File: src/rtl/psg_sound_core.sv
// psg_sound_core: SN76489-compatible sound core.
// Three square-wave tone channels and one LFSR noise channel, each with a
// 4-bit attenuation, mixed into a signed 16-bit sample. The sample is
// handed to the DAC/I2S block on each synchronized `step` rising edge.
// Optional feature macro: PSG_NOISE_EN (defined = noise channel present).
module psg_sound_core #(
    parameter int unsigned TICK_DIV = 448
) (
    input  logic               clk,
    input  logic               reset,
    input  logic               wr_en,
    input  logic [7:0]         wr_data,
    input  logic               step,
    output logic signed [15:0] waveform,
    output logic               waveform_valid
);

    localparam int unsigned      DIV_W    = (TICK_DIV > 1) ? $clog2(TICK_DIV) : 1;
    localparam logic [DIV_W-1:0] DIV_LAST = DIV_W'(TICK_DIV - 1);

    // Amplitude for attenuation n: round(8191 * 10^(-n/10)), 15 is silent.
    function automatic logic [12:0] amp_of(input logic [3:0] n);
        logic [12:0] a;
        case (n)
            4'd0:    a = 13'd8191;
            4'd1:    a = 13'd6506;
            4'd2:    a = 13'd5168;
            4'd3:    a = 13'd4105;
            4'd4:    a = 13'd3261;
            4'd5:    a = 13'd2590;
            4'd6:    a = 13'd2057;
            4'd7:    a = 13'd1634;
            4'd8:    a = 13'd1298;
            4'd9:    a = 13'd1031;
            4'd10:   a = 13'd819;
            4'd11:   a = 13'd651;
            4'd12:   a = 13'd517;
            4'd13:   a = 13'd411;
            4'd14:   a = 13'd326;
            default: a = 13'd0;
        endcase
        return a;
    endfunction

    // Tick divider
    logic [DIV_W-1:0] div_q, div_d;
    logic             tick;

    // Register file and latch pointer
    logic [1:0] lat_ch_q, lat_ch_d;
    logic       lat_att_q, lat_att_d;
    logic [9:0] period_q [3];
    logic [9:0] period_d [3];
    logic [3:0] atten_q [4];
    logic [3:0] atten_d [4];
    logic [1:0] wr_ch;
    logic       wr_att;

    // Tone generators
    logic [9:0] tone_cnt_q [3];
    logic [9:0] tone_cnt_d [3];
    logic [2:0] tone_neg_q, tone_neg_d;

    // Mixer, output and step synchronizer
    logic [3:0]         ch_on;
    logic [3:0]         ch_neg;
    logic signed [15:0] mix_q, mix_d, mag;
    logic signed [15:0] wave_q;
    logic               valid_q;
    logic [2:0]         step_sync_q;
    logic               step_edge, load;

    // Divider counts 0..TICK_DIV-1 and pulses tick on the last count
    always_comb begin
        tick  = (div_q == DIV_LAST);
        div_d = tick ? '0 : div_q + DIV_W'(1);
    end

    // Decode a write: latch bytes carry their own target, data bytes use the pointer
    always_comb begin
        wr_ch     = wr_data[7] ? wr_data[6:5] : lat_ch_q;
        wr_att    = wr_data[7] ? wr_data[4]   : lat_att_q;
        lat_ch_d  = lat_ch_q;
        lat_att_d = lat_att_q;
        period_d  = period_q;
        atten_d   = atten_q;
        if (wr_en && wr_data[7]) begin
            lat_ch_d  = wr_data[6:5];
            lat_att_d = wr_data[4];
        end
        for (int unsigned i = 0; i < 3; i++) begin
            if (wr_en && !wr_att && wr_ch == 2'(i)) begin
                if (wr_data[7]) period_d[i][3:0] = wr_data[3:0];
                else            period_d[i][9:4] = wr_data[5:0];
            end
        end
        for (int unsigned i = 0; i < 4; i++) begin
            if (wr_en && wr_att && wr_ch == 2'(i)) atten_d[i] = wr_data[3:0];
        end
    end

    // Tone down-counters: toggle and reload on expiry, hold +1 for period 0/1
    always_comb begin
        tone_cnt_d = tone_cnt_q;
        tone_neg_d = tone_neg_q;
        for (int unsigned i = 0; i < 3; i++) begin
            if (tick) begin
                if (period_q[i] <= 10'd1) begin
                    tone_cnt_d[i] = '0;
                    tone_neg_d[i] = 1'b0;
                end else if (tone_cnt_q[i] <= 10'd1) begin
                    tone_cnt_d[i] = period_q[i];
                    tone_neg_d[i] = ~tone_neg_q[i];
                end else begin
                    tone_cnt_d[i] = tone_cnt_q[i] - 10'd1;
                end
            end
        end
    end

`ifdef PSG_NOISE_EN
    logic [2:0]  nctl_q, nctl_d;
    logic [15:0] lfsr_q, lfsr_d;
    logic [5:0]  ncnt_q, ncnt_d;
    logic [5:0]  nlast;
    logic        noise_wr, rise2, shift, fb;

    // Noise shift timing, feedback select; a control write overrides any shift
    always_comb begin
        noise_wr = wr_en && !wr_att && (wr_ch == 2'd3);
        rise2    = tick && tone_neg_q[2] && (period_q[2] > 10'd1) && (tone_cnt_q[2] <= 10'd1);
        case (nctl_q[1:0])
            2'b00:   nlast = 6'd15;
            2'b01:   nlast = 6'd31;
            default: nlast = 6'd63;
        endcase
        nctl_d = nctl_q;
        lfsr_d = lfsr_q;
        ncnt_d = ncnt_q;
        shift  = 1'b0;
        if (nctl_q[1:0] == 2'b11) begin
            shift = rise2;
        end else if (tick) begin
            if (ncnt_q >= nlast) begin
                ncnt_d = '0;
                shift  = 1'b1;
            end else begin
                ncnt_d = ncnt_q + 6'd1;
            end
        end
        fb = nctl_q[2] ? (lfsr_q[0] ^ lfsr_q[3]) : lfsr_q[0];
        if (shift) lfsr_d = {fb, lfsr_q[15:1]};
        if (noise_wr) begin
            nctl_d = wr_data[2:0];
            lfsr_d = 16'h8000;
            ncnt_d = '0;
        end
    end

    // Noise state registers
    always_ff @(posedge clk or posedge reset) begin
        if (reset) begin
            nctl_q <= '0;
            lfsr_q <= 16'h8000;
            ncnt_q <= '0;
        end else begin
            nctl_q <= nctl_d;
            lfsr_q <= lfsr_d;
            ncnt_q <= ncnt_d;
        end
    end

    assign ch_on  = 4'b1111;
    assign ch_neg = {~lfsr_q[0], tone_neg_q};
`else
    assign ch_on  = 4'b0111;
    assign ch_neg = {1'b0, tone_neg_q};
`endif

    // Signed sum of +/-amplitude over the enabled channels
    always_comb begin
        mix_d = '0;
        mag   = '0;
        for (int unsigned i = 0; i < 4; i++) begin
            mag = $signed({3'b000, amp_of(atten_q[i])});
            if (ch_on[i]) mix_d = mix_d + (ch_neg[i] ? -mag : mag);
        end
    end

    // Output loads on a step edge or on the very first tick; both at once is one load
    always_comb begin
        step_edge = step_sync_q[1] & ~step_sync_q[2];
        load      = step_edge | (tick & ~valid_q);
    end

    // Divider, register file, tone and mixer state
    always_ff @(posedge clk or posedge reset) begin
        if (reset) begin
            div_q      <= '0;
            lat_ch_q   <= '0;
            lat_att_q  <= 1'b0;
            period_q   <= '{default: '0};
            atten_q    <= '{default: '1};
            tone_cnt_q <= '{default: '0};
            tone_neg_q <= '0;
            mix_q      <= '0;
        end else begin
            div_q      <= div_d;
            lat_ch_q   <= lat_ch_d;
            lat_att_q  <= lat_att_d;
            period_q   <= period_d;
            atten_q    <= atten_d;
            tone_cnt_q <= tone_cnt_d;
            tone_neg_q <= tone_neg_d;
            mix_q      <= mix_d;
        end
    end

    // Step synchronizer and DAC-facing sample register
    always_ff @(posedge clk or posedge reset) begin
        if (reset) begin
            step_sync_q <= '0;
            wave_q      <= '0;
            valid_q     <= 1'b0;
        end else begin
            step_sync_q <= {step_sync_q[1:0], step};
            if (load) wave_q <= mix_q;
            if (tick) valid_q <= 1'b1;
        end
    end

    assign waveform       = wave_q;
    assign waveform_valid = valid_q;

endmodule

File: config.mk
export PLATFORM = asap7
export DESIGN_NAME = psg_sound_core
export DESIGN_NICKNAME = d
export VERILOG_FILES = /design/src/rtl/psg_sound_core.sv
export SDC_FILE = /design/constraint.sdc
export NUM_CORES = 1
export LEC_CHECK = 0
export BUFFER_PORTS_ARGS = -buffer_cell BUFx4_ASAP7_75t_R
export CORE_MARGIN = 1
export CORE_UTILIZATION = 50
export CORNER = TC
export CTS_BUF_LIST = BUFx16f_ASAP7_75t_R
export DETAILED_ROUTE_END_ITERATION = 6
export GPL_ROUTABILITY_DRIVEN = 0
export GPL_TIMING_DRIVEN = 0
export PLACE_DENSITY = 0.79
export SLEW_MARGIN = 20
export SYNTH_ARGS = -nofsm -noshare
export SYNTH_HDL_FRONTEND = slang
export SYNTH_SLANG_ARGS = --single-unit
export TNS_END_PERCENT = 1
File: constraint.sdc
# times in ps, capacitances in fF
create_clock -name clk -period 635 [get_ports clk]
set_input_delay 63.5 -clock clk [delete_from_list [all_inputs] [get_ports clk]]
set_output_delay 63.5 -clock clk [all_outputs]
set_load 1 [all_outputs]
==> reports/qor.csv, run 1 <==
stage,metric,value,unit
synth,seq_area_frac_synth,35.9,%
clock_tree,cts_max_level,4,
timing,finalSetupViolations,0,
layout,final_common_cell,NAND2x1,
drt,drt-pass1-iter-count,4,
synth,synth_seq_cells,123,
synth,syn_avg_cell_area,0.134,um^2
synth,synth_cell_types,44,
layout,final_cell_mix,"NAND2x1 (130), DFFASRHQNx1 (123), TIEHIx1 (123)",
worst_setup_path,crit_end,mix_q[13]$_DFF_PP0_,
worst_setup_path,cp_max_fo,7,
synth,async_reset_ff_share,100,%
grt,grt_pass1_wl,4030,um
layout,drive_gt1_share,33.9,%
layout,area_growth,14.5,%
clock_tree,postCtsHoldBufs,0,
clock_tree,post_cts_resize_count,0,
timing,max_clock_freq,1670,MHz
power,ir_worst_vdd,6410,uV
grt,grt_start_max_net_pins,43,
drt,drcViolationCount,0,
worst_setup_path,cp-startpoint,atten_q[12]$_DFFE_PP1P_,
worst_setup_path,reg2reg_depth,15,
floorplanning,coreArea,256,um^2
floorplanning,io_pins,29,
worst_setup_path,end_kind,flip-flop,
run_status,status,"complete, no violations",
layout,final_core_util,58.1,%
clock_tree,cts_tree,done,
power,p_leak,0.119,uW
floorplanning,die_w,18.1,um
floorplanning,dieArea,329,um^2
drt,wirelength,2480,um
floorplanning,die_y,18.1,um
clock_tree,clock-sinks,123,
power,power_density,10600,nW/um^2
place,placed_area,142,um^2
floorplanning,initial_utilization,50.7,%
worst_setup_path,crit_arrival,641,ps
place,portBuffers,23,
timing,rsz0062_at_grt,no,
timing,min_period,599,ps
clock_tree,path_clk_slew,10,ps
layout,diodes,0,
timing,finalHoldViolCount,0,
synth,synth.cell_area,130,um^2
worst_setup_path,r2r_slack,36,ps
synth,synth_top_cell_by_area,DFFASRHQNx1,
synth,synthCells,974,
drt,drtIter0Drc,267,
layout,fin_area,149,um^2
layout,fin_nets,1168,
worst_hold_path,hold_class,input port to flip-flop,
grt,grt_pass1_vias,8221,
worst_setup_path,required,676,ps
timing,slew_headroom,61.6,%
clock_tree,clk_path_buf_depth,2,
timing,clock_skew,8.29,ps
synth,synth_area_leaders,"DFFASRHQNx1 (36%), OA21x2 (9.3%), NAND2x1 (8.7%)",
synth,ys.warnings.count,1,
drt,vias,9371,
place,hpwl,1820,um
worst_setup_path,crit_type,flip-flop to flip-flop,
drt,antenna_left,0,
timing,period_share,94.4,%
synth,synth_flop_cell,DFFASRHQNx1,
drt,wl_per_cell,1.95,um
worst_setup_path,startpoint_type,flip-flop,
timing,slew_violations,0,
drt,vias_per_cell,7.36,
worst_setup_path,reg2reg_to,mix_q[13]$_DFF_PP0_,
clock_tree,root_buffer,BUFx16f,
timing,tightest_slew,123,ps
synth,yosys.area.top_type_share,35.9,%
clock_tree,insertion_delay,61,ps
clock_tree,numCtsBuffers,17,
worst_setup_path,r2r_start,atten_q[12]$_DFFE_PP1P_,
floorplanning,rows,59,
grt,grt_overflow_total,0,
job,maxCapViolations,0,
clock_tree,postCtsSetupRepairBufs,0,
grt,grt_usage,9.36,%
-- Yosys cell counts, types with 2 or more instances --
cell and number:
AND2x2 42, AND3x1 33, AND4x1 15, AO211x2 2
AO21x1 89, AO221x1 12, AO32x1 11, AOI21x1 16
AOI22x1 5, BUFx2 59, BUFx3 4, BUFx6f 3
DFFASRHQNx1 123, FAx1 14, INVx1 73, MAJx2 9
NAND2x1 130, NAND3x1 2, NOR2x1 33, OA211x2 23
OA21x2 119, OA222x2 6, OA22x2 4, OAI21x1 15
OAI22x1 22, OR2x2 15, OR3x1 37, OR4x1 3
OR4x2 2, OR5x1 2, XNOR2x2 24, XOR2x2 15
-- state kept, by name, indices dropped and copies added, names as in the netlist --
register / count
period_q: 30
lat_ch_q: 2
tone_cnt_q: 30
mix_q: 16
tone_neg_q: 3
atten_q: 12
div_q: 9
lat_att_q: 1
waveform: 16
waveform_valid: 1
step_sync_q: 3
-- metrics by stage --
step / std cells / total power, uW / worst slack (ps) / hold WS [ps] / TNS (ps)
after floorplan: 1096 / 1180 / 63.6 / 46.6 / 0
after global placement: 1237 / 1260 / -67.6 / 47.8 / -771
after detailed placement: 1240 / 1270 / 22.9 / 47.7 / 0
after CTS: 1272 / 1580 / 21.6 / 9.59 / 0
after global routing: 1273 / 1640 / 18.7 / 10.9 / 0
final: 1273 / 1580 / 35.6 / 12.2 / 0
-- layout make-up --
| type | instances | area, um^2 |
|---|---|---|
| clock inverters | 15 | 1.05 |
| fillers | 1262 | 107 |
| multi-input cells | 709 | 74.9 |
| inverters | 74 | 3.30 |
| plain buffers | 67 | 5.21 |
| well taps | 118 | 3.44 |
| tie cells | 123 | 5.38 |
| flip-flops and latches | 123 | 46.6 |
| repair buffers | 27 | 3.51 |
| clock buffers | 17 | 5.45 |
-- worst max-delay path: stages (launching register included) --
cell,delay (ps)
DFFASRHQNx1,79
INVx1,43
AND2x2,36
XNOR2x2,37
OA211x2,32
AOI21x1,22
FAx1,86
INVx1,25
FAx1,39
MAJx2,38
AOI21x1,12
OA211x2,45
OAI21x1,20
AO211x2,28
NAND2x1,10
XNOR2x2,29
-- power by group --
group | internal [uW] | leakage [uW] | switching (uW)
logic | 509 | 0.0878 | 463
clock network | 190 | 0.00977 | 112
registers | 273 | 0.0212 | 33.1
-- cells by family after synthesis --
| kind of cell | share of synthesized area, % |
|---|---|
| buf+inv | 6.50 |
| simple gates | 22.1 |
| other cells | 0.0336 |
| fa+ha+maj | 3.11 |
| flops | 35.9 |
| compound gates | 27.6 |
| xor+xnor | 4.81 |
-- routing by layer --
metal / vias to the layer above / GRT usage, % / wire [um]
M1: 3560 / - / -
M2: 5222 / 22.7 / 932
M3: 557 / 19.3 / 1300
M4: 32 / 1.87 / 213
M5: 0 / 1.85 / 33
M6: 0 / 0 / 0
M7: - / 0 / 0
-- worst min path at each step --
stage               cells past startpoint                     start  slack [ps]                        to
CTS                                     1                      step          10  step_sync_q[0]$_DFF_PP0_
global placement                        1  step_sync_q[0]$_DFF_PP0_          48  step_sync_q[1]$_DFF_PP0_
floorplan                               1  step_sync_q[0]$_DFF_PP0_          47  step_sync_q[1]$_DFF_PP0_
detailed placement                      1  step_sync_q[0]$_DFF_PP0_          48  step_sync_q[1]$_DFF_PP0_
global route                            1                      step          11  step_sync_q[0]$_DFF_PP0_
finish                                  1                      step          12  step_sync_q[0]$_DFF_PP0_
Power figures use the tool's default switching activity.
==> run 2, diff against run 1 <==
==> constraint.sdc (replaced) <==
# times in ps, capacitances in fF
create_clock -name clk -period 670 [get_ports clk]
set_input_delay 67 -clock clk [delete_from_list [all_inputs] [get_ports clk]]
set_output_delay 67 -clock clk [all_outputs]
set_load 1 [all_outputs]
==> run 2 against run 1 <==
Net effect:
- sequential cell count unchanged
- clock power down 5%
- register-to-register slack better by 21 ps
- sequential share of layout area about the same
- critical endpoint unchanged
- setup slack better by 21 ps
- hold slack better by 3.5 ps
- die area unchanged
- total power down 5.5%
- clock skew down 0.16 ps
- combinational power down 5.8%
- fmax down 2.2%
- critical path depth down 1
==> reports/qor.csv, run 2 (same netlist as run 1, synthesis figures left out) <==
stage,metric,value,unit
worst_setup_path,crit_path_top_delay_cell,FAx1,
drt,wirelength,2480,um
worst_setup_path,required,711,ps
worst_setup_path,worst_path_dominant_cell_family,adder cells,
layout,fin_nets,1167,
layout,drive_gt1_share,33.9,%
power,p_leak,0.119,uW
run_status,status,"complete, no violations",
timing,setup_slack,56.9,ps
worst_setup_path,startpoint_type,flip-flop,
timing,rsz0062_at_grt,no,
clock_tree,clk_path_buf_depth,2,
grt,grt_overflow_total,0,
worst_hold_path,hold_class,input port to flip-flop,
layout,area_growth,14.4,%
power,p_total,1490,uW
floorplanning,coreArea,256,um^2
layout,top_regs,"period_q: 30 flops, tone_cnt_q: 30 flops",
timing,finalSetupViolations,0,
layout,final_cell_mix,"NAND2x1 (130), DFFASRHQNx1 (123), TIEHIx1 (123)",
worst_setup_path,critPathBufInv,1,
timing,max_clock_freq,1630,MHz
clock_tree,clock-sinks,123,
grt,grt_pass1_vias,8221,
timing,tightest_slew,123,ps
worst_setup_path,crit_type,flip-flop to flip-flop,
layout,diodes,0,
clock_tree,numCtsBuffers,17,
power,power_density,10000,nW/um^2
grt,grt_pass1_wl,4030,um
floorplanning,die_y,18.1,um
timing,period_share,91.5,%
grt,grt_start_max_net_pins,43,
layout,final_common_cell,NAND2x1,
layout,fillers,1261,
clock_tree,postCtsHoldBufs,0,
job,maxCapViolations,0,
place,preCtsSetupSlack,57.9,ps
clock_tree,insertion_delay,61,ps
place,portBuffers,23,
timing,slew_headroom,61.4,%
grt,grt_usage,9.36,%
floorplanning,die_w,18.1,um
worst_setup_path,crit_arrival,655,ps
worst_setup_path,r2r_slack,57,ps
clock_tree,cts_tree,done,
floorplanning,dieArea,329,um^2
drt,drtIter0Drc,286,
worst_setup_path,worst_path_largest_cell_delay,93,ps
floorplanning,io_pins,29,
floorplanning,initial_utilization,50.7,%
floorplanning,rows,59,
clock_tree,path_clk_slew,11,ps
worst_setup_path,end_kind,flip-flop,
drt,wl_per_cell,1.95,um
timing,min_period,613,ps
timing,finalHoldViolCount,0,
drt,antenna_left,0,
clock_tree,cts_max_level,4,
worst_setup_path,cp_max_fo,10,
clock_tree,post_cts_resize_count,0,
drt,vias_per_cell,7.33,
drt,drcViolationCount,0,
timing,slew_violations,0,
clock_tree,postCtsSetupRepairBufs,0,
timing,clock_skew,8.13,ps
drt,drt-pass1-iter-count,4,
drt,vias,9318,
power,ir_worst_vdd,5970,uV
clock_tree,root_buffer,BUFx16f,
place,hpwl,1820,um
worst_setup_path,path_cells,BUFx2 > OR3x1 > AO21x1 > OA211x2 > FAx1 > NOR2x1 > FAx1 > MAJx2 > AOI21x1 > OA211x2 > OAI21x1 > AO211x2 > NAND2x1 > XNOR2x2,
==> run 2: cell types whose count changed in the layout (fill, tap and decap cells not counted) <==
cell   before  now
BUFx3       5    4
==> run 2: worst register-to-register path: cells and delay by family, from the launching register on <==
kind                     cells  stage delay [ps]
flip-flops                   1               78
AND/OR/NAND/NOR              3               97
AO/OA/AOI/OAI                6              173
buffers and inverters        1               46
XOR/XNOR                     1               29
adder cells (fa/ha/maj)      3              174
==> run 2: metrics by stage <==
step	TNS [ps]	hold WS, ps	instance area, um^2	util, %	std cells
6_report	0	15.7	149	58.0	1272
5_1_grt	0	14.4	149	58.0	1272
4_1_cts	0	13.1	149	58.0	1272
3_5_place_dp	0	47.7	142	55.5	1240
3_3_place_gp	-393	47.8	141	55.1	1237
2_1_floorplan	0	46.6	135	-	1096
==> run 2: layer usage <==
metal,wire (um),vias to the layer above,part of all wire (%),track usage [%]
M7,0,-,0,0
M6,0,0,0,0
M5,32,0,1.3,1.85
M4,218,31,8.8,1.87
M3,1290,563,52,19.3
M2,932,5166,38,22.7
M1,-,3558,-,-
==> run 2: final timing paths <==
path	from	to	cells after the start
min	step	step_sync_q[0]$_DFF_PP0_	1
max in group asynchronous	reset	lat_ch_q[1]$_DFFE_PP0P_	4
min in group asynchronous	reset	div_q[3]$_DFF_PP0_	2
max reg2reg	atten_q[9]$_DFFE_PP1P_	mix_q[13]$_DFF_PP0_	14
min reg2reg	step_sync_q[0]$_DFF_PP0_	step_sync_q[1]$_DFF_PP0_	1
max	atten_q[9]$_DFFE_PP1P_	mix_q[13]$_DFF_PP0_	14
==> run 2: report_power, final <==
part | internal, uW | switching (uW) | leakage [uW]
registers | 259 | 31.4 | 0.0212
logic | 479 | 438 | 0.0877
clock network | 180 | 106 | 0.00977
total | 918 | 575 | 0.119
==> run 2: cell type report <==
| type | count | area [um^2] | area share [%] |
|---|---|---|---|
| clock inverter | 15 | 1.05 | 0.706 |
| sequential | 123 | 46.6 | 31.3 |
| buffer | 67 | 5.21 | 3.50 |
| tap | 118 | 3.44 | 2.31 |
| tie | 123 | 5.38 | 3.62 |
| multi-input combinational | 709 | 74.9 | 50.3 |
| clock buffer | 17 | 5.45 | 3.66 |
| inverter | 74 | 3.30 | 2.21 |
| timing repair buffer | 26 | 3.43 | 2.30 |
==> run 3, diff against run 2 <==
--- a/config.mk
+++ b/config.mk
@@ -13,7 +13,7 @@
 export DETAILED_ROUTE_END_ITERATION = 6
 export GPL_ROUTABILITY_DRIVEN = 0
 export GPL_TIMING_DRIVEN = 0
-export PLACE_DENSITY = 0.79
+export PLACE_DENSITY = 0.69
 export SLEW_MARGIN = 20
 export SYNTH_ARGS = -nofsm -noshare
 export SYNTH_HDL_FRONTEND = slang
==> run 3 against run 2 <==
Net effect:
- critical path type unchanged
- largest power group unchanged
- register-to-register slack worse by 3 ps
- critical endpoint unchanged
- global-route usage rose by 0.32 points
- final cell count did not move
- critical path depth increased by 1
- non-clock buffer count is the same
- via count up 1.2%
- total power is 1.4% higher
- hold slack better by 2.1 ps
- fmax down 0.46%
- cell area up 0.90%
==> reports/qor.csv, run 3 (same netlist as run 1, synthesis figures left out) <==
stage,metric,value,unit
timing,rsz0062_at_grt,no,
floorplanning,io_pins,29,
clock_tree,root_buffer,BUFx16f,
job,maxCapViolations,0,
power,p_leak,0.119,uW
layout,fillers,1363,
clock_tree,path_clk_slew,12,ps
drt,wl_per_cell,2.04,um
layout,fin_area,150,um^2
drt,drt-pass1-iter-count,4,
timing,period_share,91.9,%
layout,diodes,0,
grt,top_usage_layer,M2,
clock_tree,post_cts_resize_count,0,
timing,max_clock_freq,1620,MHz
timing,min_period,616,ps
layout,area.sequential,46.6,um^2
drt,wirelength,2590,um
power,power_density,10100,nW/um^2
worst_setup_path,cp_max_fo,7,
power,p_clk_share,20.1,%
power,p_total,1510,uW
drt,vias,9426,
grt,grt_start_max_net_pins,41,
clock_tree,clk_path_buf_depth,2,
drt,wl_m4,232,um
worst_setup_path,startpoint_type,flip-flop,
power,combPwrFrac,60.7,%
grt,grt_pass1_vias,8269,
clock_tree,postCtsHoldBufs,0,
clock_tree,postCtsSetupRepairBufs,0,
clock_tree,numCtsBuffers,17,
power,sw_frac_of_total,39.0,%
clock_tree,cts_max_level,4,
grt,grt_overflow_total,0,
clock_tree,cts_tree,done,
place,placed_area,142,um^2
grt,grt.m3_usage,19.2,%
grt,grt_usage,9.68,%
drt,antenna_left,0,
power,seq_power_share,19.2,%
worst_setup_path,end_kind,flip-flop,
worst_setup_path,r2r_slack,54,ps
power,power_switching,591,uW
layout,drive_gt1_share,34.1,%
timing,slew_violations,0,
floorplanning,die_y,18.1,um
floorplanning,die_w,18.1,um
floorplanning,coreArea,256,um^2
timing,finalHoldViolCount,0,
layout,area_growth,15.4,%
layout,top_regs,"period_q: 30 flops, tone_cnt_q: 30 flops",
place,portBuffers,23,
worst_setup_path,required,709,ps
power,ir_worst_vdd,7230,uV
layout,fin_nets,1167,
layout,final_cell_mix,"NAND2x1 (130), DFFASRHQNx1 (123), TIEHIx1 (123)",
clock_tree,clock-sinks,123,
clock_tree,insertion_delay,62,ps
timing,finalSetupViolations,0,
run_status,status,"complete, no violations",
layout,final_common_cell,NAND2x1,
power,p_int,923,uW
grt,m4_usage,1.90,%
floorplanning,dieArea,329,um^2
worst_hold_path,hold_class,input port to flip-flop,
floorplanning,rows,59,
drt,m2Wirelength,1040,um
worst_setup_path,crit_arrival,655,ps
floorplanning,initial_utilization,50.7,%
timing,slew_headroom,60.8,%
worst_setup_path,crit_type,flip-flop to flip-flop,
timing,clock_skew,8.09,ps
timing,tightest_slew,126,ps
grt,grt_use_m2,24.9,%
layout,multi_input_area,74.9,um^2
drt,vias_per_cell,7.41,
drt,drtIter0Drc,332,
place,hpwl,1920,um
drt,m3_length,1290,um
grt,grt_pass1_wl,4140,um
drt,drcViolationCount,0,
run 3: changes by cell type in the layout (fill, tap and decap cells not counted):
cell / before / now
INVx1: 75 / 72
INVx5: 1 / 4
CKINVDCx5p33: 0 / 2
CKINVDCx6p67: 0 / 2
INVx3: 2 / 0
BUFx16f: 19 / 18
BUFx24: 1 / 2
INVx2: 6 / 5
INVx4: 4 / 3
run 3: power by group through the flow:
stage / combinational (uW) / clock, uW / sequential [uW]
final: 918 / 305 / 291
after global routing: 960 / 316 / 293
after CTS: 919 / 307 / 291
after detailed placement: 917 / 0 / 294
after global placement: 908 / 0 / 295
after floorplan: 825 / 0 / 290
run 3: metal layers:
metal / vias up / part of all wire [%]
M7: - / 0
M6: 0 / 0
M5: 0 / 1.0
M4: 31 / 9.0
M3: 569 / 50
M2: 5267 / 40
M1: 3559 / -
run 3: worst max-delay path: stages (launching register included):
cell and delay, ps:
DFFASRHQNx1 78, INVx1 44, NAND2x1 30, AO21x1 28, AO21x1 21, OA211x2 39
FAx1 89, NOR2x1 37, FAx1 41, MAJx2 38, AOI21x1 12, OA211x2 45
OAI21x1 21, AO211x2 29, NAND2x1 10, XNOR2x2 29
run 3: final timing paths:
| path | cells after the start | endpoint | startpoint |
|---|---|---|---|
| worst min-delay path | 1 | step_sync_q[0]$_DFF_PP0_ | step |
| worst max register to register | 15 | mix_q[13]$_DFF_PP0_ | atten_q[9]$_DFFE_PP1P_ |
| max in group asynchronous | 5 | atten_q[6]$_DFFE_PP1P_ | reset |
| worst min register to register | 1 | step_sync_q[1]$_DFF_PP0_ | step_sync_q[0]$_DFF_PP0_ |
| min in group asynchronous | 2 | div_q[4]$_DFF_PP0_ | reset |
| worst max-delay path | 15 | mix_q[13]$_DFF_PP0_ | atten_q[9]$_DFFE_PP1P_ |
run 3: area by class of cell:
type                    instances  share of cell area (%)
flip-flops and latches        123                    31.1
well taps                     118                    2.29
plain buffers                  67                    3.47
repair buffers                 26                    2.36
clock inverters                15                    1.52
inverters                      74                    2.19
clock buffers                  17                    3.63
multi-input cells             709                    49.9
tie cells                     123                    3.58
run 3: per-stage QoR:
stage / setup TNS, ps / util (%) / setup slack, ps / hold WS, ps / cells
6_report: 0 / 58.6 / 54.1 / 17.8 / 1272
3_3_place_gp: -509 / 55.1 / -43.1 / 47.3 / 1237
4_1_cts: 0 / 58.6 / 57.1 / 14.1 / 1272
3_5_place_dp: 0 / 55.6 / 62.1 / 47.6 / 1240
5_1_grt: 0 / 58.6 / 31.5 / 13.5 / 1272
2_1_floorplan: 0 / - / 98.6 / 46.6 / 1096
